Note: the PDK is modified. The flow below ran on IHP SG13G2 with a modified .lib file, in which the cells' delays, pin capacitances and power were randomly rescaled. The results are therefore not those of the original IHP SG13G2. The other PDK files (.lef, .gds, wire RC) are unchanged.

===== src/rtl/lanectrl_pause_gen.sv =====
// Initiator for the lane-controller HS_IO_CLK_PAUSE handshake: pause, delay-load strobe, hold, gap.
// Define LANECTRL_PAUSE_MERGE_EN to chain a queued request straight from POST into LOAD.
module lanectrl_pause_gen #(
  parameter int unsigned PRE_CYCLES  = 2,
  parameter int unsigned LOAD_CYCLES = 1,
  parameter int unsigned POST_CYCLES = 3,
  parameter int unsigned GAP_CYCLES  = 2
) (
  input  logic clk_i,
  input  logic reset_i,
  input  logic pause_req_i,
  input  logic ovf_clr_i,
  output logic hs_io_clk_pause_o,
  output logic delay_load_o,
  output logic pause_done_o,
  output logic busy_o,
  output logic pending_o,
  output logic overflow_o
);

  typedef enum logic [2:0] {IDLE, PRE, LOAD, POST, GAP} state_e;

  localparam logic [7:0] PreReload  = 8'(PRE_CYCLES - 1);
  localparam logic [7:0] LoadReload = 8'(LOAD_CYCLES - 1);
  localparam logic [7:0] PostReload = 8'(POST_CYCLES - 1);
  localparam logic [7:0] GapReload  = 8'(GAP_CYCLES - 1);

  state_e     state_q, state_d;
  logic [7:0] cnt_q, cnt_d;
  logic       pending_q, pending_d;
  logic       overflow_q, overflow_d;
  logic       pause_q, load_q, done_q, busy_q;
  logic       done_d, consume, ovf_set, expired;

  always_comb begin
    state_d = state_q;
    cnt_d   = (cnt_q != 8'd0) ? cnt_q - 8'd1 : 8'd0;
    done_d  = 1'b0;
    consume = 1'b0;
    expired = (cnt_q == 8'd0);
    unique case (state_q)
      // A request that landed on the final GAP edge waits here one cycle as pending.
      IDLE: if (pause_req_i || pending_q) begin
        state_d = PRE;
        cnt_d   = PreReload;
        consume = pending_q;
      end
      PRE: if (expired) begin
        state_d = LOAD;
        cnt_d   = LoadReload;
      end
      LOAD: if (expired) begin
        state_d = POST;
        cnt_d   = PostReload;
      end
      POST: if (expired) begin
        done_d = 1'b1;
`ifdef LANECTRL_PAUSE_MERGE_EN
        if (pending_q) begin
          state_d = LOAD;
          cnt_d   = LoadReload;
          consume = 1'b1;
        end else begin
          state_d = GAP;
          cnt_d   = GapReload;
        end
`else
        state_d = GAP;
        cnt_d   = GapReload;
`endif
      end
      GAP: if (expired) begin
        if (pending_q) begin
          state_d = PRE;
          cnt_d   = PreReload;
          consume = 1'b1;
        end else begin
          state_d = IDLE;
          cnt_d   = 8'd0;
        end
      end
      default: begin
        state_d = IDLE;
        cnt_d   = 8'd0;
      end
    endcase
  end

  // A request arriving on the consuming edge refills the slot instead of overflowing.
  always_comb begin
    pending_d = pending_q;
    ovf_set   = 1'b0;
    if (consume) begin
      pending_d = pause_req_i;
    end else if (pause_req_i && (state_q != IDLE)) begin
      if (pending_q) ovf_set = 1'b1;
      else           pending_d = 1'b1;
    end
    overflow_d = ovf_set | (overflow_q & ~ovf_clr_i);
  end

  always_ff @(posedge clk_i) begin
    if (reset_i) begin
      state_q    <= IDLE;
      cnt_q      <= 8'd0;
      pending_q  <= 1'b0;
      overflow_q <= 1'b0;
      pause_q    <= 1'b0;
      load_q     <= 1'b0;
      done_q     <= 1'b0;
      busy_q     <= 1'b0;
    end else begin
      state_q    <= state_d;
      cnt_q      <= cnt_d;
      pending_q  <= pending_d;
      overflow_q <= overflow_d;
      pause_q    <= (state_d == PRE) || (state_d == LOAD) || (state_d == POST);
      load_q     <= (state_d == LOAD);
      done_q     <= done_d;
      busy_q     <= (state_d != IDLE);
    end
  end

  assign hs_io_clk_pause_o = pause_q;
  assign delay_load_o      = load_q;
  assign pause_done_o      = done_q;
  assign busy_o            = busy_q;
  assign pending_o         = pending_q;
  assign overflow_o        = overflow_q;

endmodule


===== config.mk =====
export PLATFORM = ihp-sg13g2
export DESIGN_NAME = lanectrl_pause_gen
export DESIGN_NICKNAME = d
export VERILOG_FILES = /design/src/rtl/lanectrl_pause_gen.sv
export SDC_FILE = /design/constraint.sdc
export NUM_CORES = 1
export LEC_CHECK = 0
export BUFFER_PORTS_ARGS = -buffer_cell sg13g2_buf_1
export CAP_MARGIN = 20
export CORE_AREA = 25 25 98 101
export CTS_CLUSTER_DIAMETER = 120
export DETAILED_ROUTE_END_ITERATION = 10
export DIE_AREA = 0 0 123 126
export LIB_FILES = /design/modified/sg13g2_stdcell_typ_1p20V_25C.lib
export PLACE_DENSITY = 0.57
export SLEW_MARGIN = 30
export SYNTH_ARGS = -nofsm -noshare
export SYNTH_HDL_FRONTEND = slang
export SYNTH_SLANG_ARGS = --single-unit

===== constraint.sdc =====
create_clock -name clk_i -period 2.5 [get_ports clk_i]
set_clock_uncertainty 0.15 [all_clocks]
set_input_delay 0.25 -clock clk_i [delete_from_list [all_inputs] [get_ports clk_i]]
set_output_delay 0.25 -clock clk_i [all_outputs]
set_load 0.01 [all_outputs]

===== ihp-sg13g2_excerpts/config.mk =====
# From ihp-sg13g2/config.mk (excerpt)
# A value set with ?= is a default, which the design's own settings replace.
export DONT_USE_CELLS += \
sg13g2_lgcp_1 \
sg13g2_sighold \
sg13g2_slgcp_1 \
sg13g2_dfrbp_2
export IO_PLACER_V ?= Metal2
export IO_PLACER_H ?= Metal3
export MIN_ROUTING_LAYER    ?= Metal2
export MAX_ROUTING_LAYER    ?= Metal5

===== ihp-sg13g2_excerpts/tech.lef =====
# From ihp-sg13g2/lef/sg13g2_tech.lef (excerpt)
LAYER Metal1
  TYPE ROUTING ;
  DIRECTION HORIZONTAL ;
  PITCH 0.42 ;
  WIDTH 0.16 ;
END Metal1
LAYER Metal2
  TYPE ROUTING ;
  DIRECTION VERTICAL ;
  PITCH 0.48 ;
  WIDTH 0.20 ;
END Metal2
LAYER Metal3
  TYPE ROUTING ;
  DIRECTION HORIZONTAL ;
  PITCH 0.42 ;
  WIDTH 0.20 ;
END Metal3
LAYER Metal4
  TYPE ROUTING ;
  DIRECTION VERTICAL ;
  PITCH 0.48 ;
  WIDTH 0.20 ;
END Metal4
LAYER Metal5
  TYPE ROUTING ;
  DIRECTION HORIZONTAL ;
  PITCH 0.42 ;
  WIDTH 0.20 ;
END Metal5
# From ihp-sg13g2/lef/sg13g2_stdcell.lef (excerpt)
SITE CoreSite
  CLASS CORE ;
  SIZE 0.48 BY 3.78 ;
END CoreSite

===== ihp-sg13g2_excerpts/setRC.tcl =====
# From ihp-sg13g2/setRC.tcl (excerpt)
# Resistance in kohm and capacitance in pF, per um of wire. Final timing uses extracted values instead.
set_layer_rc -layer Metal2 -resistance 2.53519E-03 -capacitance 1.69121E-04
set_layer_rc -layer Metal3 -resistance 1.54329E-03 -capacitance 1.82832E-04
set_layer_rc -layer Metal4 -resistance 6.31424E-04 -capacitance 1.66454E-04
set_layer_rc -layer Metal5 -resistance 6.84051E-04 -capacitance 8.57431E-05
set_wire_rc -signal -resistance 2.07259E-03 -capacitance 1.73072E-04
set_wire_rc -clock -resistance 2.48603E-03 -capacitance 1.44812E-04

===== ihp-sg13g2_excerpts/modified/cells.lib =====
/* modified .lib (not the original values) */
/* An excerpt, not the whole library; the values are the modified ones that the flow read. It holds,
   for a selection of cell families, the type with the most total area after synthesis of run 1.
   Some cells of the worst setup path after synthesis of run 1 are included. Some of that path's
   arcs have their delay table, with only the index points near the path's slews and loads. Of an
   arc's conditions, only those that set its delay on the path are kept. Further tables are
   examples, with their first few index points only. Everything else is left out. */
/* /design/modified/sg13g2_stdcell_typ_1p20V_25C.lib (modified) */
library (sg13g2_stdcell_typ_1p20V_25C) {
  delay_model : table_lookup;
  capacitive_load_unit (1,pf);
  leakage_power_unit : "1pW";
  time_unit : "1ns";
  voltage_unit : "1V";
  input_threshold_pct_fall : 50;
  input_threshold_pct_rise : 50;
  nom_voltage : 1.2;
  output_threshold_pct_fall : 50;
  output_threshold_pct_rise : 50;
  slew_lower_threshold_pct_fall : 20;
  slew_lower_threshold_pct_rise : 20;
  slew_upper_threshold_pct_fall : 80;
  slew_upper_threshold_pct_rise : 80;
  power_lut_template (POWER_7x7ds1) {
    variable_1 : input_transition_time;
    variable_2 : total_output_net_capacitance;
  }
  lu_table_template (TIMING_DELAY_7x7ds1) {
    variable_1 : input_net_transition;
    variable_2 : total_output_net_capacitance;
  }
  power_lut_template (passive_POWER_7x1ds1) {
    variable_1 : input_transition_time;
  }
  cell (sg13g2_a21oi_1) {
    area : 9.072;
    cell_leakage_power : 67.5414;
    pin (Y) {
      direction : "output";
      function : "!((A1*A2)+B1)";
      max_capacitance : 0.3;
      timing () {
        related_pin : "A1";
        timing_sense : negative_unate;
        timing_type : combinational;
        cell_rise (TIMING_DELAY_7x7ds1) {
          index_1 ("0.0186, 0.0966");
          index_2 ("0.001, 0.0234");
          values ( \
            "0.0586378, 0.223379", \
            "0.0908097, 0.263952" \
          );
        }
      }
      internal_power () {
        related_pin : "B1";
        rise_power (POWER_7x7ds1) {
          index_1 ("0.0186, 0.0966, 0.174");
          index_2 ("0.001, 0.0234, 0.039");
          values ( \
            "0.00277802, 0.0033323, 0.00328117", \
            "0.00270439, 0.00302401, 0.00308351", \
            "0.00289515, 0.00292918, 0.00300289" \
          );
        }
      }
    }
    pin (A1) {
      direction : "input";
      capacitance : 0.00373726;
    }
    pin (A2) {
      direction : "input";
      capacitance : 0.00378137;
    }
    pin (B1) {
      direction : "input";
      capacitance : 0.00356908;
    }
  }
  cell (sg13g2_and2_1) {
    area : 9.072;
    cell_leakage_power : 68.805;
    pin (X) {
      direction : "output";
      function : "(A*B)";
      max_capacitance : 0.3;
      timing () {
        related_pin : "A";
        timing_sense : positive_unate;
        timing_type : combinational;
        cell_rise (TIMING_DELAY_7x7ds1) {
          index_1 ("0.0186, 0.0966, 0.174");
          index_2 ("0.001, 0.0234");
          values ( \
            "0.0682864, 0.139134", \
            "0.101442, 0.173292", \
            "0.123199, 0.195901" \
          );
        }
      }
    }
    pin (A) {
      direction : "input";
      capacitance : 0.00310192;
    }
    pin (B) {
      direction : "input";
      capacitance : 0.00309407;
    }
  }
  cell (sg13g2_buf_1) {
    area : 7.2576;
    cell_leakage_power : 107.007;
    pin (X) {
      direction : "output";
      function : "A";
      max_capacitance : 0.3;
      timing () {
        related_pin : "A";
        timing_sense : positive_unate;
        timing_type : combinational;
        cell_rise (TIMING_DELAY_7x7ds1) {
          index_1 ("0.0186, 0.0966");
          index_2 ("0.001, 0.0234, 0.039");
          values ( \
            "0.0586471, 0.136072, 0.187491", \
            "0.0979097, 0.176089, 0.227592" \
          );
        }
      }
    }
    pin (A) {
      direction : "input";
      capacitance : 0.00205968;
    }
  }
  cell (sg13g2_dfrbpq_1) {
    area : 48.9888;
    cell_leakage_power : 367.572;
    pin (Q) {
      direction : "output";
      function : "IQ";
      max_capacitance : 0.3;
      timing () {
        related_pin : "CLK";
        timing_sense : non_unate;
        timing_type : rising_edge;
        cell_fall (TIMING_DELAY_7x7ds1) {
          index_1 ("0.0186, 0.0966");
          index_2 ("0.0234, 0.039");
          values ( \
            "0.315768, 0.368034", \
            "0.372748, 0.425221" \
          );
        }
      }
    }
    pin (CLK) {
      direction : "input";
      capacitance : 0.00376676;
      internal_power () {
        rise_power (passive_POWER_7x1ds1) {
          index_1 ("0.0186, 0.0966, 0.174");
          values ( \
            "0.0128143, 0.0123662, 0.0123968" \
          );
        }
      }
    }
    pin (D) {
      direction : "input";
      capacitance : 0.00193068;
    }
    pin (RESET_B) {
      direction : "input";
      capacitance : 0.00691786;
    }
    ff (IQ,IQN) {
      clear : "RESET_B'";
      clocked_on : "CLK";
      next_state : "D";
    }
  }
  cell (sg13g2_inv_1) {
    area : 5.4432;
    cell_leakage_power : 63.0032;
    pin (Y) {
      direction : "output";
      function : "!(A)";
      max_capacitance : 0.3;
      timing () {
        related_pin : "A";
        timing_sense : negative_unate;
        timing_type : combinational;
        cell_rise (TIMING_DELAY_7x7ds1) {
          index_1 ("0.0186, 0.0966");
          index_2 ("0.001, 0.0234, 0.039");
          values ( \
            "0.0304358, 0.125647, 0.189643", \
            "0.0589534, 0.188521, 0.255066" \
          );
        }
      }
    }
    pin (A) {
      direction : "input";
      capacitance : 0.0029248;
    }
  }
  cell (sg13g2_mux2_1) {
    area : 18.144;
    cell_leakage_power : 206.925;
    pin (X) {
      direction : "output";
      function : "(!S*A0)+(S*A1)";
      max_capacitance : 0.3;
      timing () {
        related_pin : "A0";
        timing_sense : positive_unate;
        timing_type : combinational;
        cell_rise (TIMING_DELAY_7x7ds1) {
          index_1 ("0.0186, 0.0966");
          index_2 ("0.001, 0.0234");
          values ( \
            "0.118199, 0.223855", \
            "0.171331, 0.277485" \
          );
        }
      }
    }
    pin (A0) {
      direction : "input";
      capacitance : 0.00266933;
    }
    pin (A1) {
      direction : "input";
      capacitance : 0.00276923;
    }
    pin (S) {
      direction : "input";
      capacitance : 0.0048483;
    }
  }
  cell (sg13g2_nand2b_1) {
    area : 9.072;
    cell_leakage_power : 86.1741;
    pin (Y) {
      direction : "output";
      function : "!(!A_N*B)";
      max_capacitance : 0.3;
      timing () {
        related_pin : "A_N";
        timing_sense : positive_unate;
        timing_type : combinational;
        cell_rise (TIMING_DELAY_7x7ds1) {
          index_1 ("0.0186, 0.0966, 0.174");
          index_2 ("0.001, 0.0234");
          values ( \
            "0.0796975, 0.179871", \
            "0.130725, 0.231772", \
            "0.162907, 0.264878" \
          );
        }
      }
    }
    pin (A_N) {
      direction : "input";
      capacitance : 0.00208523;
    }
    pin (B) {
      direction : "input";
      capacitance : 0.00281359;
    }
  }
  cell (sg13g2_nor2_1) {
    area : 7.2576;
    cell_leakage_power : 38.974;
    pin (Y) {
      direction : "output";
      function : "!(A+B)";
      max_capacitance : 0.3;
    }
    pin (A) {
      direction : "input";
      capacitance : 0.0040441;
    }
    pin (B) {
      direction : "input";
      capacitance : 0.00388235;
    }
  }
  cell (sg13g2_nor2_2) {
    area : 10.8864;
    pin (Y) {
      direction : "output";
      function : "!(A+B)";
      max_capacitance : 0.3;
      timing () {
        related_pin : "B";
        timing_sense : negative_unate;
        timing_type : combinational;
        cell_rise (TIMING_DELAY_7x7ds1) {
          index_1 ("0.0966, 0.174");
          index_2 ("0.001, 0.0234, 0.039");
          values ( \
            "0.0706713, 0.182542, 0.246497", \
            "0.08514, 0.22141, 0.291022" \
          );
        }
      }
    }
    pin (A) {
      direction : "input";
      capacitance : 0.00771842;
    }
    pin (B) {
      direction : "input";
      capacitance : 0.00745375;
    }
  }
  cell (sg13g2_o21ai_1) {
    area : 9.072;
    cell_leakage_power : 120.308;
    pin (Y) {
      direction : "output";
      function : "!((A1+A2)*B1)";
      max_capacitance : 0.3;
      timing () {
        related_pin : "A1";
        timing_sense : negative_unate;
        timing_type : combinational;
        cell_rise (TIMING_DELAY_7x7ds1) {
          index_1 ("0.0186, 0.0966");
          index_2 ("0.001, 0.0234, 0.039");
          values ( \
            "0.107615, 0.360039, 0.532884", \
            "0.153511, 0.412212, 0.585512" \
          );
        }
      }
      internal_power () {
        related_pin : "B1";
        rise_power (POWER_7x7ds1) {
          index_1 ("0.0186, 0.0966");
          index_2 ("0.001, 0.0234");
          values ( \
            "0.00163983, 0.00213711", \
            "0.00149133, 0.00190857" \
          );
        }
      }
    }
    pin (A1) {
      direction : "input";
      capacitance : 0.00448416;
    }
    pin (A2) {
      direction : "input";
      capacitance : 0.004443;
    }
    pin (B1) {
      direction : "input";
      capacitance : 0.00426881;
    }
  }
  cell (sg13g2_or2_1) {
    area : 9.072;
    cell_leakage_power : 112.597;
    pin (X) {
      direction : "output";
      function : "(A+B)";
      max_capacitance : 0.3;
    }
    pin (A) {
      direction : "input";
      capacitance : 0.0025675;
    }
    pin (B) {
      direction : "input";
      capacitance : 0.002389;
    }
  }
  cell (sg13g2_or3_1) {
    area : 12.7008;
    pin (X) {
      direction : "output";
      function : "(A+B+C)";
      max_capacitance : 0.3;
      timing () {
        related_pin : "C";
        timing_sense : positive_unate;
        timing_type : combinational;
        cell_fall (TIMING_DELAY_7x7ds1) {
          index_1 ("0.0966, 0.174, 0.3294");
          index_2 ("0.001, 0.0234");
          values ( \
            "0.275545, 0.422518", \
            "0.320512, 0.470034", \
            "0.388803, 0.542605" \
          );
        }
      }
    }
    pin (A) {
      direction : "input";
      capacitance : 0.002698;
    }
    pin (B) {
      direction : "input";
      capacitance : 0.00262874;
    }
    pin (C) {
      direction : "input";
      capacitance : 0.0024992;
    }
  }
  cell (sg13g2_or4_1) {
    area : 14.5152;
    pin (X) {
      direction : "output";
      function : "(A+B+C+D)";
      max_capacitance : 0.3;
      timing () {
        related_pin : "A";
        timing_sense : positive_unate;
        timing_type : combinational;
        cell_fall (TIMING_DELAY_7x7ds1) {
          index_1 ("0.0186, 0.0966, 0.174, 0.3294");
          index_2 ("0.001, 0.0234");
          values ( \
            "0.363334, 0.532919", \
            "0.414394, 0.583939", \
            "0.451228, 0.621993", \
            "0.506173, 0.681137" \
          );
        }
      }
    }
    pin (A) {
      direction : "input";
      capacitance : 0.00269136;
    }
    pin (B) {
      direction : "input";
      capacitance : 0.00259704;
    }
    pin (C) {
      direction : "input";
      capacitance : 0.00256297;
    }
    pin (D) {
      direction : "input";
      capacitance : 0.00247758;
    }
  }
  cell (sg13g2_tiehi) {
    area : 7.2576;
    cell_leakage_power : 30.1944;
    pin (L_HI) {
      direction : "output";
      function : "1";
    }
  }
  cell (sg13g2_xnor2_1) {
    area : 14.5152;
    cell_leakage_power : 142.18;
    pin (Y) {
      direction : "output";
      function : "!(A^B)";
      max_capacitance : 0.3;
    }
    pin (A) {
      direction : "input";
      capacitance : 0.00562179;
    }
    pin (B) {
      direction : "input";
      capacitance : 0.00508831;
    }
  }
  cell (sg13g2_xor2_1) {
    area : 14.5152;
    pin (X) {
      direction : "output";
      function : "(A^B)";
      max_capacitance : 0.3;
      timing () {
        related_pin : "B";
        timing_sense : positive_unate;
        timing_type : combinational;
        when : "!A";
        cell_fall (TIMING_DELAY_7x7ds1) {
          index_1 ("0.0186, 0.0966, 0.174");
          index_2 ("0.001, 0.0234");
          values ( \
            "0.131972, 0.231258", \
            "0.18285, 0.28449", \
            "0.217496, 0.321694" \
          );
        }
      }
    }
    pin (A) {
      direction : "input";
      capacitance : 0.00574527;
    }
    pin (B) {
      direction : "input";
      capacitance : 0.00513561;
    }
  }
}

The following results are with the modified .lib, not the original.
Cells and area after synthesis of run 1, for the excerpt's cell types:

Instances and area
* dfrbpq_1: count 17, total area 832.8 sq um
* a21oi_1: count 14, total area 127.0 sq um
* o21ai_1: count 6, total area 54.4 sq um
* nor2_1: count 7, total area 50.8 sq um
* nand2b_1: count 5, total area 45.4 sq um
* xnor2_1: count 2, total area 29.0 sq um
* buf_1: count 3, total area 21.8 sq um
* inv_1: count 4, total area 21.8 sq um
* mux2_1: count 1, total area 18.1 sq um
* or2_1: count 2, total area 18.1 sq um
* or4_1: count 1, total area 14.5 sq um
* xor2_1: count 1, total area 14.5 sq um
* or3_1: count 1, total area 12.7 sq um
* nor2_2: count 1, total area 10.9 sq um
* and2_1: count 1, total area 9.1 sq um
* tiehi: count 1, total area 7.3 sq um
* other types (9): count 22, total area 241.3 sq um
* all cells: count 89, total area 1529.5 sq um

Worst setup path after synthesis of run 1, arc by arc:

OpenSTA, ideal clock, no wires.

* path kind: flip-flop to flip-flop
* launch clock arrival: 0.0000 ns

Arcs
* dfrbpq_1: timing arc CLK->Q, edges rise->fall, slew at the input 0.0000 ns, fanout 6, output load 0.0262 pF, cell delay 0.3117 ns
* or4_1: timing arc A->X, edges fall->fall, slew at the input 0.1316 ns, fanout 3, output load 0.0104 pF, cell delay 0.5022 ns
* or3_1: timing arc C->X, edges fall->fall, slew at the input 0.1282 ns, fanout 3, output load 0.0126 pF, cell delay 0.3706 ns
* xor2_1: timing arc B->X, edges fall->fall, slew at the input 0.1250 ns, fanout 1, output load 0.0073 pF, cell delay 0.2242 ns
* nor2_2: timing arc B->Y, edges fall->rise, slew at the input 0.1297 ns, fanout 1, output load 0.0019 pF, cell delay 0.0819 ns

* arrival: 1.4905 ns
* data required time: 2.1433 ns
* setup slack: 0.6527 ns

The following results are with the modified .lib, not the original.
==> results of run 1 <==
-- cell type report --
cell class | instances | area, sq um
Tie cell | 17 | 123
Sequential cell | 17 | 833
Clock buffer | 8 | 116
Fill cell | 349 | 3390
Inverter | 4 | 21.8
Timing Repair Buffer | 10 | 72.6
Multi-Input combinational cell | 64 | 646
-- per-stage QoR --
stage / power [mW] / instance area, sq um / hold WS, ps / instances
after CTS: 1.22 / 1810 / 175 / 120
after global routing: 1.29 / 1810 / 171 / 120
after global placement: 1.05 / 1700 / 306 / 112
after floorplan: 0.975 / 1650 / 286 / 105
after detailed placement: 1.05 / 1700 / 324 / 112
final: 1.22 / 1810 / 176 / 120
-- worst min-delay path by stage --
stage,start,to,slack [ps],depth (start not counted)
global route,ovf_clr_i,overflow_o,170,3
global placement,overflow_o,overflow_o,310,2
floorplan,pause_req_i,pending_o,290,2
finish,ovf_clr_i,overflow_o,180,3
detailed placement,overflow_o,overflow_o,320,2
CTS,ovf_clr_i,overflow_o,170,3
-- power groups by stage --
stage / Clock [mW] / Sequential, mW / Combinational, mW
after detailed placement: 0 / 0.652 / 0.399
after floorplan: 0 / 0.645 / 0.330
after global placement: 0 / 0.649 / 0.398
after global routing: 0.190 / 0.654 / 0.446
final: 0.172 / 0.645 / 0.399
after CTS: 0.177 / 0.645 / 0.403
-- worst reg2reg max path, delay by kind of cell, from the launching register on --
kind             cells  stage delay (ps)
XOR/XNOR             1              240
flip-flops           1              370
AND/OR/NAND/NOR      3             1030
-- per-layer routing --
metal / vias up / part of all wire (%)
Metal2: 306 / 52
Metal3: 2 / 48
Metal5: - / 0
Metal4: 0 / 0.13
Metal1: 367 / -
-- cells by family (layout without fill, tap and decap cells) --
logic type,after synthesis,after routing,synth area share (%)
AOI/OAI and AO/OA,24,24,15.4
muxes,1,1,1.19
and+or+nand+nor,36,36,22.8
DFF,17,17,54.4
xor gates and xnor gates,3,3,2.85
other,1,17,0.474
buffers and inverters,7,22,2.85
-- cell usage after synthesis --
| cell type | n |
|---|---|
| a21o_1 | 2 |
| a21oi_1 | 14 |
| a221oi_1 | 2 |
| and2_1 | 1 |
| buf_1 | 3 |
| dfrbpq_1 | 17 |
| inv_1 | 4 |
| mux2_1 | 1 |
| nand2_1 | 6 |
| nand2b_1 | 5 |
| nand3_1 | 5 |
| nand3b_1 | 1 |
| nor2_1 | 7 |
| nor2_2 | 1 |
| nor2b_1 | 1 |
| nor3_1 | 2 |
| nor4_2 | 2 |
| o21ai_1 | 6 |
| or2_1 | 2 |
| or3_1 | 1 |
| or3_2 | 1 |
| or4_1 | 1 |
| tiehi | 1 |
| xnor2_1 | 2 |
| xor2_1 | 1 |
-- flip-flops by register name (all words and copies together) (netlist names) --
register           flops
pause_done_o           1
overflow_o             1
cnt_q                  8
pending_o              1
hs_io_clk_pause_o      1
state_q                3
delay_load_o           1
busy_o                 1
==> metrics.md, run 1 <==
| Metric | Value |
|---|---|
| Logic pwr share | `32.8%` |
| DR WL Metal4 | `3 microns` |
| Die W | `123 microns` |
| Metal2 GRT Util | `5.14%` |
| Crit path max-delay cell type | `or4_1` |
| Max-fanout violation count | `0` |
| First drt pass iteration count | `4` |
| WL/cell | `19.2 microns` |
| Number of remaining DRC errors | `0` |
| Worst-path maximum fanout | `6` |
| Max frequency | `499 MHz` |
| TritonCTS clock tree | `built` |
| Port Buf Inserts | `9` |
| Metal3 Wirelength | `1100 microns` |
| Final ANT Viol Nets | `0` |
| R2R depth | `4` |
| Syn. warnings | `1` |
| Post-synth top area cell | `dfrbpq_1` |
| Vert. Die Dim | `126 microns` |
| Most frequent cells in the layout | `dfrbpq_1 (17), tiehi (17), a21oi_1 (14), buf_1 (10), buf_4 (8)` |
| Crit path to | `cnt_q[6]` |
| Net Switching | `0.357 mW` |
| Boundary pin count | `10` |
| Die Footprint | `15500 sq um` |
| FF+latch count, synth | `17` |
| Final Max Tran Viols | `0` |
| Worst R2R End | `cnt_q[6]` |
| Total clock buffers created by CTS | `5` |
| Metal4 usage | `0%` |
| Unique masters post-synth | `25` |
| Setup violators final | `0` |
| Vias per cell | `5.63` |
| Clk sinks | `17` |
| WP depth | `4` |
| Rel. slew slack | `84.1%` |
| Internal Pwr Total | `0.860 mW` |
| Wirelength, routed | `2300 microns` |
| Critical path startpoint category | `register` |
| Synth Instances | `89` |
| Initial Utilization | `29.4%` |
| Ant. Diodes | `0` |
| Vias in the first global route | `680` |
| CP Class | `reg -> reg` |
| Gr usage total | `2.24%` |
| PD cells | `671 nW/um^2` |
| Syn avg cell area | `17.2 sq um` |
| Worst setup EP type | `register` |
| Remaining Overflow, GRT | `0` |
| Max cap viols | `0` |
| Post-cts resize count | `0` |
| Metal3 usage | `3.94%` |
| CTS H-Tree Depth | `2` |
| First-pass GRT wire length | `3750 microns` |
| Status | `finished clean` |
| Worst slack, placed | `514 ps` |
| Seq pwr share | `53.0%` |
| CP Cell Sequence | `or4_1 -> or3_1 -> xor2_1 -> nor2_2` |
| Top cell type's share of synthesized area | `54.4%` |
| CP Launch Point | `cnt_q[0]` |
| Final setup TNS | `0 ps` |
| R2R Setup Slk | `500 ps` |
| Static Leak | `117 nW` |
| Final core occ | `34.8%` |
| HP Class | `in -> reg` |
| Final worst slack | `496 ps` |
| Fin crit share | `80.2%` |
| CP max stage delay | `540 ps` |
| Largest net degree at the start of global routing | `9` |
| Sw frac | `29.3%` |
| Worst skew pair latency | `220 ps` |
| Site row count | `19` |
| FF-to-FF Start | `cnt_q[0]` |
| Tap cell count | `0` |
| DP HPWL | `1850 microns` |
| Synth-to-Final Area Change | `18.5%` |
| Clock share of power | `14.2%` |
| Final Hold Viols | `0` |
| Worst Path Arrival | `1870 ps` |
| Syn Std Cell Area | `1530 sq um` |
| Ranking of synthesized cells by area | `dfrbpq_1 (54%), a21oi_1 (8.3%), o21ai_1 (3.6%)` |
| CP top delay family | `simple AND/OR/NAND/NOR gates` |
| Iteration-0 DRC Markers | `22` |
| Minimum clock period | `2000 ps` |
| CP bufs+invs | `0` |
| Final #Nets | `123` |
| Final Wtd Congestion | `0.462` |
| Setup Fix Bufs, Post-CTS | `0` |
| Worst Tran Pin Value | `397 ps` |
| Vias | `675` |
| GRT busiest layer | `Metal2` |
| CTS hold repair buffers | `0` |
| DRT Metal2 WL | `1190 microns` |
| Initial antenna violation count | `0` |
| Max IR drop VDD | `0.00458 V` |
| Unrepaired setup endpoints after global routing | `no` |
| Clk Tree Root Cell | `buf_4` |
| Post-synthesis sequential area ratio | `54.4%` |
| Clock-pin slew on the worst setup and hold paths | `50 ps` |
| Floorplan core area | `5210 sq um` |
| Layout cell share with drive strength beyond 1 | `10.0%` |
| Worst EP required | `2370 ps` |
| Clk buf depth | `2` |
No activity file was read; power rests on OpenSTA's default activity.
==> run 2: changes to the inputs <==
--- a/config.mk
+++ b/config.mk
@@ -12,7 +12,7 @@
 export DETAILED_ROUTE_END_ITERATION = 10
 export DIE_AREA = 0 0 123 126
 export LIB_FILES = /design/modified/sg13g2_stdcell_typ_1p20V_25C.lib
-export PLACE_DENSITY = 0.57
+export PLACE_DENSITY = 0.59
 export SLEW_MARGIN = 30
 export SYNTH_ARGS = -nofsm -noshare
 export SYNTH_HDL_FRONTEND = slang
==> constraint.sdc (replaced) <==
create_clock -name clk_i -period 1.8 [get_ports clk_i]
set_clock_uncertainty 0.15 [all_clocks]
set_input_delay 0.18 -clock clk_i [delete_from_list [all_inputs] [get_ports clk_i]]
set_output_delay 0.18 -clock clk_i [all_outputs]
set_load 0.01 [all_outputs]
The following results are with the modified .lib, not the original.
==> run 2 against run 1 <==
Combinational power increased by 79%. Die area unchanged. Routed wire length is 13% higher. Clock power increased by 42%. Register-to-register slack got worse by 470 ps. Critical path type unchanged. Largest power group unchanged.
==> metrics.md, run 2 (same netlist as run 1, synthesis figures left out) <==
| Metric | Value |
|---|---|
| Status | `finished clean (unchanged)` |
| Static Leak | `113 nW (was 117 nW)` |
| Vias | `737 (was 675)` |
| Flip-flop count of the largest register after layout | `8 (unchanged)` |
| Tap cell count | `0 (unchanged)` |
| Gr usage total | `2.59% (was 2.24%)` |
| Final #Nets | `143 (was 123)` |
| Worst EP required | `1690 ps (was 2370 ps)` |
| Largest net degree at the start of global routing | `9 (unchanged)` |
| Synth-to-Final Area Change | `29.3% (was 18.5%)` |
| Worst Path Arrival | `1660 ps (was 1870 ps)` |
| Most frequent cells in the layout | `buf_1 (27), tiehi (17), a21oi_1 (14), dfrbpq_1 (14), buf_4 (9) (was dfrbpq_1 (17), tiehi (17), a21oi_1 (14), buf_1 (10), buf_4 (8))` |
| Initial antenna violation count | `0 (unchanged)` |
| DRT Metal2 WL | `1530 microns (was 1190 microns)` |
| DR WL Metal4 | `73 microns (was 3 microns)` |
| Boundary pin count | `10 (unchanged)` |
| TritonCTS clock tree | `built (unchanged)` |
| Placed Cells | `125 (was 112)` |
| Max IR drop VDD | `0.00609 V (was 0.00458 V)` |
| Rel. slew slack | `88.7% (was 84.1%)` |
| Fin crit share | `98.5% (was 80.2%)` |
| Die W | `123 microns (unchanged)` |
| Site row count | `19 (unchanged)` |
| First-pass GRT wire length | `4330 microns (was 3750 microns)` |
| Layout cell share with drive strength beyond 1 | `13.6% (was 10.0%)` |
| Port Buf Inserts | `9 (unchanged)` |
| R2R depth | `4 (unchanged)` |
| Commonest non-fill, non-tap cell in the layout | `buf_1` |
| Non-Filler Instances | `140 (was 120)` |
| Final setup TNS | `0 ps (unchanged)` |
| Vias in the first global route | `760 (was 680)` |
| DP HPWL | `2010 microns (was 1850 microns)` |
| Total clock buffers created by CTS | `5 (unchanged)` |
| Hold path endpoint | `overflow_o (unchanged)` |
| Worst-path maximum fanout | `5 (was 6)` |
| Final worst slack | `27.3 ps (was 496 ps)` |
| CTS H-Tree Depth | `2 (unchanged)` |
| Worst R2R End | `cnt_q[6] (unchanged)` |
| Final ANT Viol Nets | `0 (unchanged)` |
| Clk buf depth | `2 (unchanged)` |
| Max cap viols | `0 (unchanged)` |
| Worst setup EP type | `register (unchanged)` |
| Worst slack, placed | `2.05 ps (was 514 ps)` |
| PD cells | `931 nW/um^2 (was 671 nW/um^2)` |
| R2R Setup Slk | `30 ps (was 500 ps)` |
| Final hold slack | `93.0 ps (was 176 ps)` |
| Remaining Overflow, GRT | `0 (unchanged)` |
| HP Class | `in -> reg (unchanged)` |
| CTS hold repair buffers | `0 (unchanged)` |
| Floorplan core area | `5210 sq um (unchanged)` |
| Worst skew pair latency | `230 ps (was 220 ps)` |
| Vias per cell | `5.26 (was 5.63)` |
| Largest registers | `cnt_q: 8 flops, state_q: 3 flops (unchanged)` |
| Setup violators final | `0 (unchanged)` |
| CP Class | `reg -> reg (unchanged)` |
| Clock-pin slew on the worst setup and hold paths | `60 ps (was 50 ps)` |
| Hold Path Cell Cnt | `3 (unchanged)` |
| Number of remaining DRC errors | `0 (unchanged)` |
| Vert. Die Dim | `126 microns (unchanged)` |
| Clk Tree Root Cell | `buf_4 (unchanged)` |
| Initial Utilization | `29.4% (unchanged)` |
| FF-to-FF Start | `cnt_q[1] (was cnt_q[0])` |
| Wirelength, routed | `2600 microns (was 2300 microns)` |
| Pwr Total | `1.84 mW (was 1.22 mW)` |
| Critical path startpoint category | `register (unchanged)` |
| Max frequency | `564 MHz (was 499 MHz)` |
| Unrepaired setup endpoints after global routing | `yes (was no)` |
| First drt pass iteration count | `4 (unchanged)` |
| Minimum clock period | `1770 ps (was 2000 ps)` |
| Final Wtd Congestion | `0.462 (about the same)` |
| Most flop-heavy register | `cnt_q (unchanged)` |
| Worst Tran Pin Value | `283 ps (was 397 ps)` |
| Die Footprint | `15500 sq um (unchanged)` |
| Ant. Diodes | `0 (unchanged)` |
| Top Metal Used | `Metal4 (unchanged)` |
| Clk sinks | `17 (unchanged)` |
| Hold_sp | `ovf_clr_i (unchanged)` |
| Iteration-0 DRC Markers | `28 (was 22)` |
| Final Max Tran Viols | `0 (unchanged)` |
| Metal3 Wirelength | `997 microns (was 1100 microns)` |
| Max-fanout violation count | `0 (unchanged)` |
| Final Hold Viols | `0 (unchanged)` |
| WL/cell | `18.6 microns (was 19.2 microns)` |
## run 2: cell types whose count changed in the layout (fill, tap and decap cells not counted)
cell	before	now
buf_2	0	2
nand2_2	0	1
dfrbpq_1	17	14
dfrbpq_2	0	3
buf_1	10	27
nand2_1	6	5
buf_4	8	9
## run 2: area by class of cell
cell class                      instances  area (sq um)
Inverter                                4          21.8
Multi-Input combinational cell         64           650
Fill cell                             352          3230
Clock buffer                            8           116
Tie cell                               17           123
Sequential cell                        17           838
Timing Repair Buffer                   30           229
## run 2: worst max-delay path by stage
stage	start	endpoint	slack, ps	depth (start not counted)
global placement	cnt_q[1]	cnt_q[6]	50	4
CTS	cnt_q[0]	hs_io_clk_pause_o	2	4
finish	cnt_q[1]	cnt_q[6]	30	4
detailed placement	state_q[1]	cnt_q[2]	2	4
floorplan	cnt_q[1]	cnt_q[6]	-4	4
global route	cnt_q[1]	cnt_q[6]	-50	4
## run 2: where the power goes
group | switching, mW | total, mW | internal, mW
logic | 0.373 | 0.715 | 0.342
registers | 0.0688 | 0.881 | 0.812
clock network | 0.109 | 0.245 | 0.136
## run 2: layer usage
layer | track usage (%) | vias to the layer above
Metal5 | 0 | -
Metal4 | 0 | 0
Metal3 | 3.65 | 19
Metal2 | 7.15 | 310
Metal1 | - | 408
## run 2: repair_timing
item / CTS / global route
cloned: 0 / 0
resized for setup: 0 / 3
endpoints found under the setup margin: 4 / 15
pin swaps: 1 / 3
setup buffers: 1 / 6
## run 2: worst max-delay path: stages, from the launching register on
cell	delay, ps
dfrbpq_2	320
or4_1	440
or3_1	370
xor2_1	220
nor2_2	90
## run 2: stage by stage
stage | instance area (sq um) | util [%]
floorplan | 1650 | -
global route | 1980 | 38.0
finish | 1980 | 38.0
detailed placement | 1790 | 34.4
global placement | 1790 | 34.4
CTS | 1920 | 36.9
==> run 3: changes to the inputs <==
--- a/config.mk
+++ b/config.mk
@@ -5,12 +5,13 @@
 export SDC_FILE = /design/constraint.sdc
 export NUM_CORES = 1
 export LEC_CHECK = 0
+export ABC_AREA = 1
 export BUFFER_PORTS_ARGS = -buffer_cell sg13g2_buf_1
 export CAP_MARGIN = 20
-export CORE_AREA = 25 25 98 101
+export CORE_AREA = 25 25 97 100
 export CTS_CLUSTER_DIAMETER = 120
 export DETAILED_ROUTE_END_ITERATION = 10
-export DIE_AREA = 0 0 123 126
+export DIE_AREA = 0 0 122 125
 export LIB_FILES = /design/modified/sg13g2_stdcell_typ_1p20V_25C.lib
 export PLACE_DENSITY = 0.59
 export SLEW_MARGIN = 30
The following results are with the modified .lib, not the original.
==> run 3 against run 2 <==
Clock-buffer cell count is the same. Worst hold slack lost 19 ps. Maximum frequency shrank 5.6%. The run now ends with setup timing unresolved. Total power shrank 13%. Critical endpoint is now busy_o. Die area shrank 1.6%. Routed wire length shrank 8.0%. Non-clock buffer count grew 8. Cell count grew 12%. Core utilization grew 2.2 points.
==> metrics.md, run 3 <==
| Metric | Value |
|---|---|
| Post-synthesis sequential area ratio | `56.1% (was 54.4%)` |
| Non-Filler Instances | `157 (was 140)` |
| Internal Pwr Total | `1.13 mW (was 1.29 mW)` |
| Final worst slack | `-78.8 ps (was 27.3 ps)` |
| Max-fanout violation count | `0 (unchanged)` |
| Final Max Tran Viols | `0 (unchanged)` |
| Vias | `716 (was 737)` |
| Clock share of power | `15.3% (was 13.3%)` |
| Pwr Total | `1.60 mW (was 1.84 mW)` |
| FF+latch count, synth | `17 (unchanged)` |
| Setup violators final | `5 (was 0)` |
| Logic pwr share | `35.4% (was 38.9%)` |
| CP Class | `reg -> reg (unchanged)` |
| Clock-pin slew on the worst setup and hold paths | `50 ps (was 60 ps)` |
| Number of remaining DRC errors | `0 (unchanged)` |
| Fin crit share | `104% (was 98.5%)` |
| Layout cell share with drive strength beyond 1 | `19.7% (was 13.6%)` |
| Worst setup EP type | `register (unchanged)` |
| Ys flop type | `dfrbpq_1 (unchanged)` |
| Syn Std Cell Area | `1480 sq um (was 1530 sq um)` |
| Seq pwr share | `49.3% (was 47.8%)` |
| DP HPWL | `1740 microns (was 2010 microns)` |
| Ant. Diodes | `0 (unchanged)` |
| Initial Utilization | `28.9% (was 29.4%)` |
| Wirelength, routed | `2390 microns (was 2600 microns)` |
| Final #Nets | `160 (was 143)` |
| Floorplan core area | `5140 sq um (was 5210 sq um)` |
| Post-synth top area cell | `dfrbpq_1 (unchanged)` |
| Worst Path Arrival | `1750 ps (was 1660 ps)` |
| Worst slack, placed | `-113 ps (was 2.05 ps)` |
| Initial antenna violation count | `0 (unchanged)` |
| Final setup TNS | `-176 ps (was 0 ps)` |
| Final Wtd Congestion | `0.445 (was 0.462)` |
| Largest registers | `cnt_q: 8 flops, state_q: 3 flops (unchanged)` |
| Synth-to-Final Area Change | `39.0% (was 29.3%)` |
| Die Footprint | `15300 sq um (was 15500 sq um)` |
| Max frequency | `532 MHz (was 564 MHz)` |
| CTS H-Tree Depth | `2 (unchanged)` |
| Synth Instances | `95 (was 89)` |
| Tap cell count | `0 (unchanged)` |
| HP Class | `in -> reg (unchanged)` |
| Ranking of synthesized cells by area | `dfrbpq_1 (56%), nand2_1 (6.4%), inv_1 (5.9%) (was dfrbpq_1 (54%), a21oi_1 (8.3%), o21ai_1 (3.6%))` |
| Flip-flop count of the largest register after layout | `8 (unchanged)` |
| Sw frac | `29.0% (was 29.9%)` |
| Largest net degree at the start of global routing | `7 (was 9)` |
| Max cap viols | `0 (unchanged)` |
| Vert. Die Dim | `125 microns (was 126 microns)` |
| Boundary pin count | `10 (unchanged)` |
| Most frequent cells in the layout | `buf_1 (33), tiehi (17), inv_1 (15), dfrbpq_1 (15) (was buf_1 (27), tiehi (17), a21oi_1 (14), dfrbpq_1 (14), buf_4 (9))` |
| PD cells | `774 nW/um^2 (was 931 nW/um^2)` |
| Minimum clock period | `1880 ps (was 1770 ps)` |
| WL/cell | `15.2 microns (was 18.6 microns)` |
| First-pass GRT wire length | `3770 microns (was 4330 microns)` |
| Critical path startpoint category | `register (unchanged)` |
| Final core occ | `40.2% (was 38.0%)` |
| Remaining Overflow, GRT | `0 (unchanged)` |
| Rel. slew slack | `89.1% (was 88.7%)` |
| Gr usage total | `2.38% (was 2.59%)` |
| Vias per cell | `4.56 (was 5.26)` |
| Top cell type's share of synthesized area | `56.1% (was 54.4%)` |
| DR WL Metal4 | `84 microns (was 73 microns)` |
| Total clock buffers created by CTS | `5 (unchanged)` |
| Syn avg cell area | `15.6 sq um (was 17.2 sq um)` |
| Clk sinks | `17 (unchanged)` |
| Syn. warnings | `1 (unchanged)` |
| TritonCTS clock tree | `built (unchanged)` |
| Vias in the first global route | `707 (was 760)` |
| Final Hold Viols | `0 (unchanged)` |
| First drt pass iteration count | `4 (unchanged)` |
| DRT Metal2 WL | `1390 microns (was 1530 microns)` |
| Clk buf depth | `2 (unchanged)` |
| Static Leak | `109 nW (was 113 nW)` |
| Site row count | `19 (unchanged)` |
| Status | `finished, violations left (was finished clean)` |
| Port Buf Inserts | `9 (unchanged)` |
| Worst skew pair latency | `230 ps (about the same)` |
| Die W | `122 microns (was 123 microns)` |
| Unrepaired setup endpoints after global routing | `yes (unchanged)` |
| Metal3 Wirelength | `915 microns (was 997 microns)` |
| Most flop-heavy register | `cnt_q (unchanged)` |
| Iteration-0 DRC Markers | `48 (was 28)` |
| Worst Tran Pin Value | `274 ps (was 283 ps)` |
| Count leader, synth | `dfrbpq_1 (unchanged)` |
| Unique masters post-synth | `16 (was 25)` |
| Worst EP required | `1670 ps (was 1690 ps)` |
| Post-synth top cells | `dfrbpq_1 (17), inv_1 (16), nand2_1 (13), nor2_1 (10), a21oi_1 (9) (was dfrbpq_1 (17), a21oi_1 (14), nor2_1 (7), nand2_1 (6), o21ai_1 (6))` |
| Final ANT Viol Nets | `0 (unchanged)` |
| Worst-path maximum fanout | `6 (was 5)` |
| Placed Cells | `139 (was 125)` |
| Violated checks | `setup timing` |
| Net Switching | `0.463 mW (was 0.551 mW)` |
| Max IR drop VDD | `0.00413 V (was 0.00609 V)` |
| Clk Tree Root Cell | `buf_4 (unchanged)` |
| Commonest non-fill, non-tap cell in the layout | `buf_1 (unchanged)` |
## run 3: cell types whose count changed after synthesis, sizes merged, moves of 3 or more
cell	delta
nand2	+10
a21oi	-5
inv	+12
nor2b	+3
nand4	+3
nor2	+5
and3	+4
nand2b	-3
buf	-3
## run 3: cell type report
type	count	area (sq um)
clock buffer	8	116
fill	338	3070
tie	17	123
inverter	16	88.9
sequential	17	836
timing repair buffer	38	298
multi-input combinational	61	601
## run 3: worst paths after layout
path / slack [ps] / to / cells after the start / from
min reg2reg: 260 / cnt_q[7] / 1 / cnt_q[7]
min: 70 / pending_o / 3 / pause_req_i
max: -80 / busy_o / 10 / cnt_q[0]
max reg2reg: -80 / busy_o / 10 / cnt_q[0]
## run 3: per-layer routing
layer | GRT usage, % | vias to the layer above | part of all wire [%]
Metal1 | - | 422 | -
Metal2 | 6.23 | 284 | 58
Metal3 | 3.56 | 10 | 38
Metal4 | 0 | 0 | 3.5
Metal5 | 0 | - | 0
## run 3: logic make-up after synthesis
kind of cell    after synthesis  synth area share (%)
other cells                   1                 0.489
buf+inv                      16                  5.87
simple gates                 46                  27.6
xor+xnor                      2                  1.96
flops                        17                  56.1
compound gates               13                  7.95
## run 3: power by group through the flow
stage / clock [mW] / combinational, mW / sequential (mW)
final: 0.245 / 0.565 / 0.787
after global routing: 0.274 / 0.631 / 0.794
after CTS: 0.257 / 0.508 / 0.787
after detailed placement: 0 / 0.466 / 0.795
after global placement: 0 / 0.461 / 0.793
after floorplan: 0 / 0.294 / 0.801
## run 3: worst max-delay path, cell delays in order, from the launching register on
cell and delay (ps):
dfrbpq_2 300, nor2_2 100, nand4_1 160, buf_2 150, nor2_2 80, nand3_1 140
buf_4 150, a21oi_2 100, nand2_2 110, nand2_2 90, nand3_1 150
## run 3: stage by stage
stage,hold WS [ps],area (sq um)
after global routing,91.1,2060
after global placement,208,1810
final,74.2,2060
after CTS,69.6,2000
after detailed placement,212,1810
after floorplan,108,1600
## run 3: repair_timing
| item | in CTS | in global routing |
|---|---|---|
| cloned | 0 | 0 |
| hold endpoints to repair | 1 | 0 |
| pin swaps | 4 | 5 |
| setup endpoints to repair | 7 | 14 |
| setup buffers | 5 | 5 |
| hold buffers | 1 | 0 |
| resized for setup | 5 | 9 |
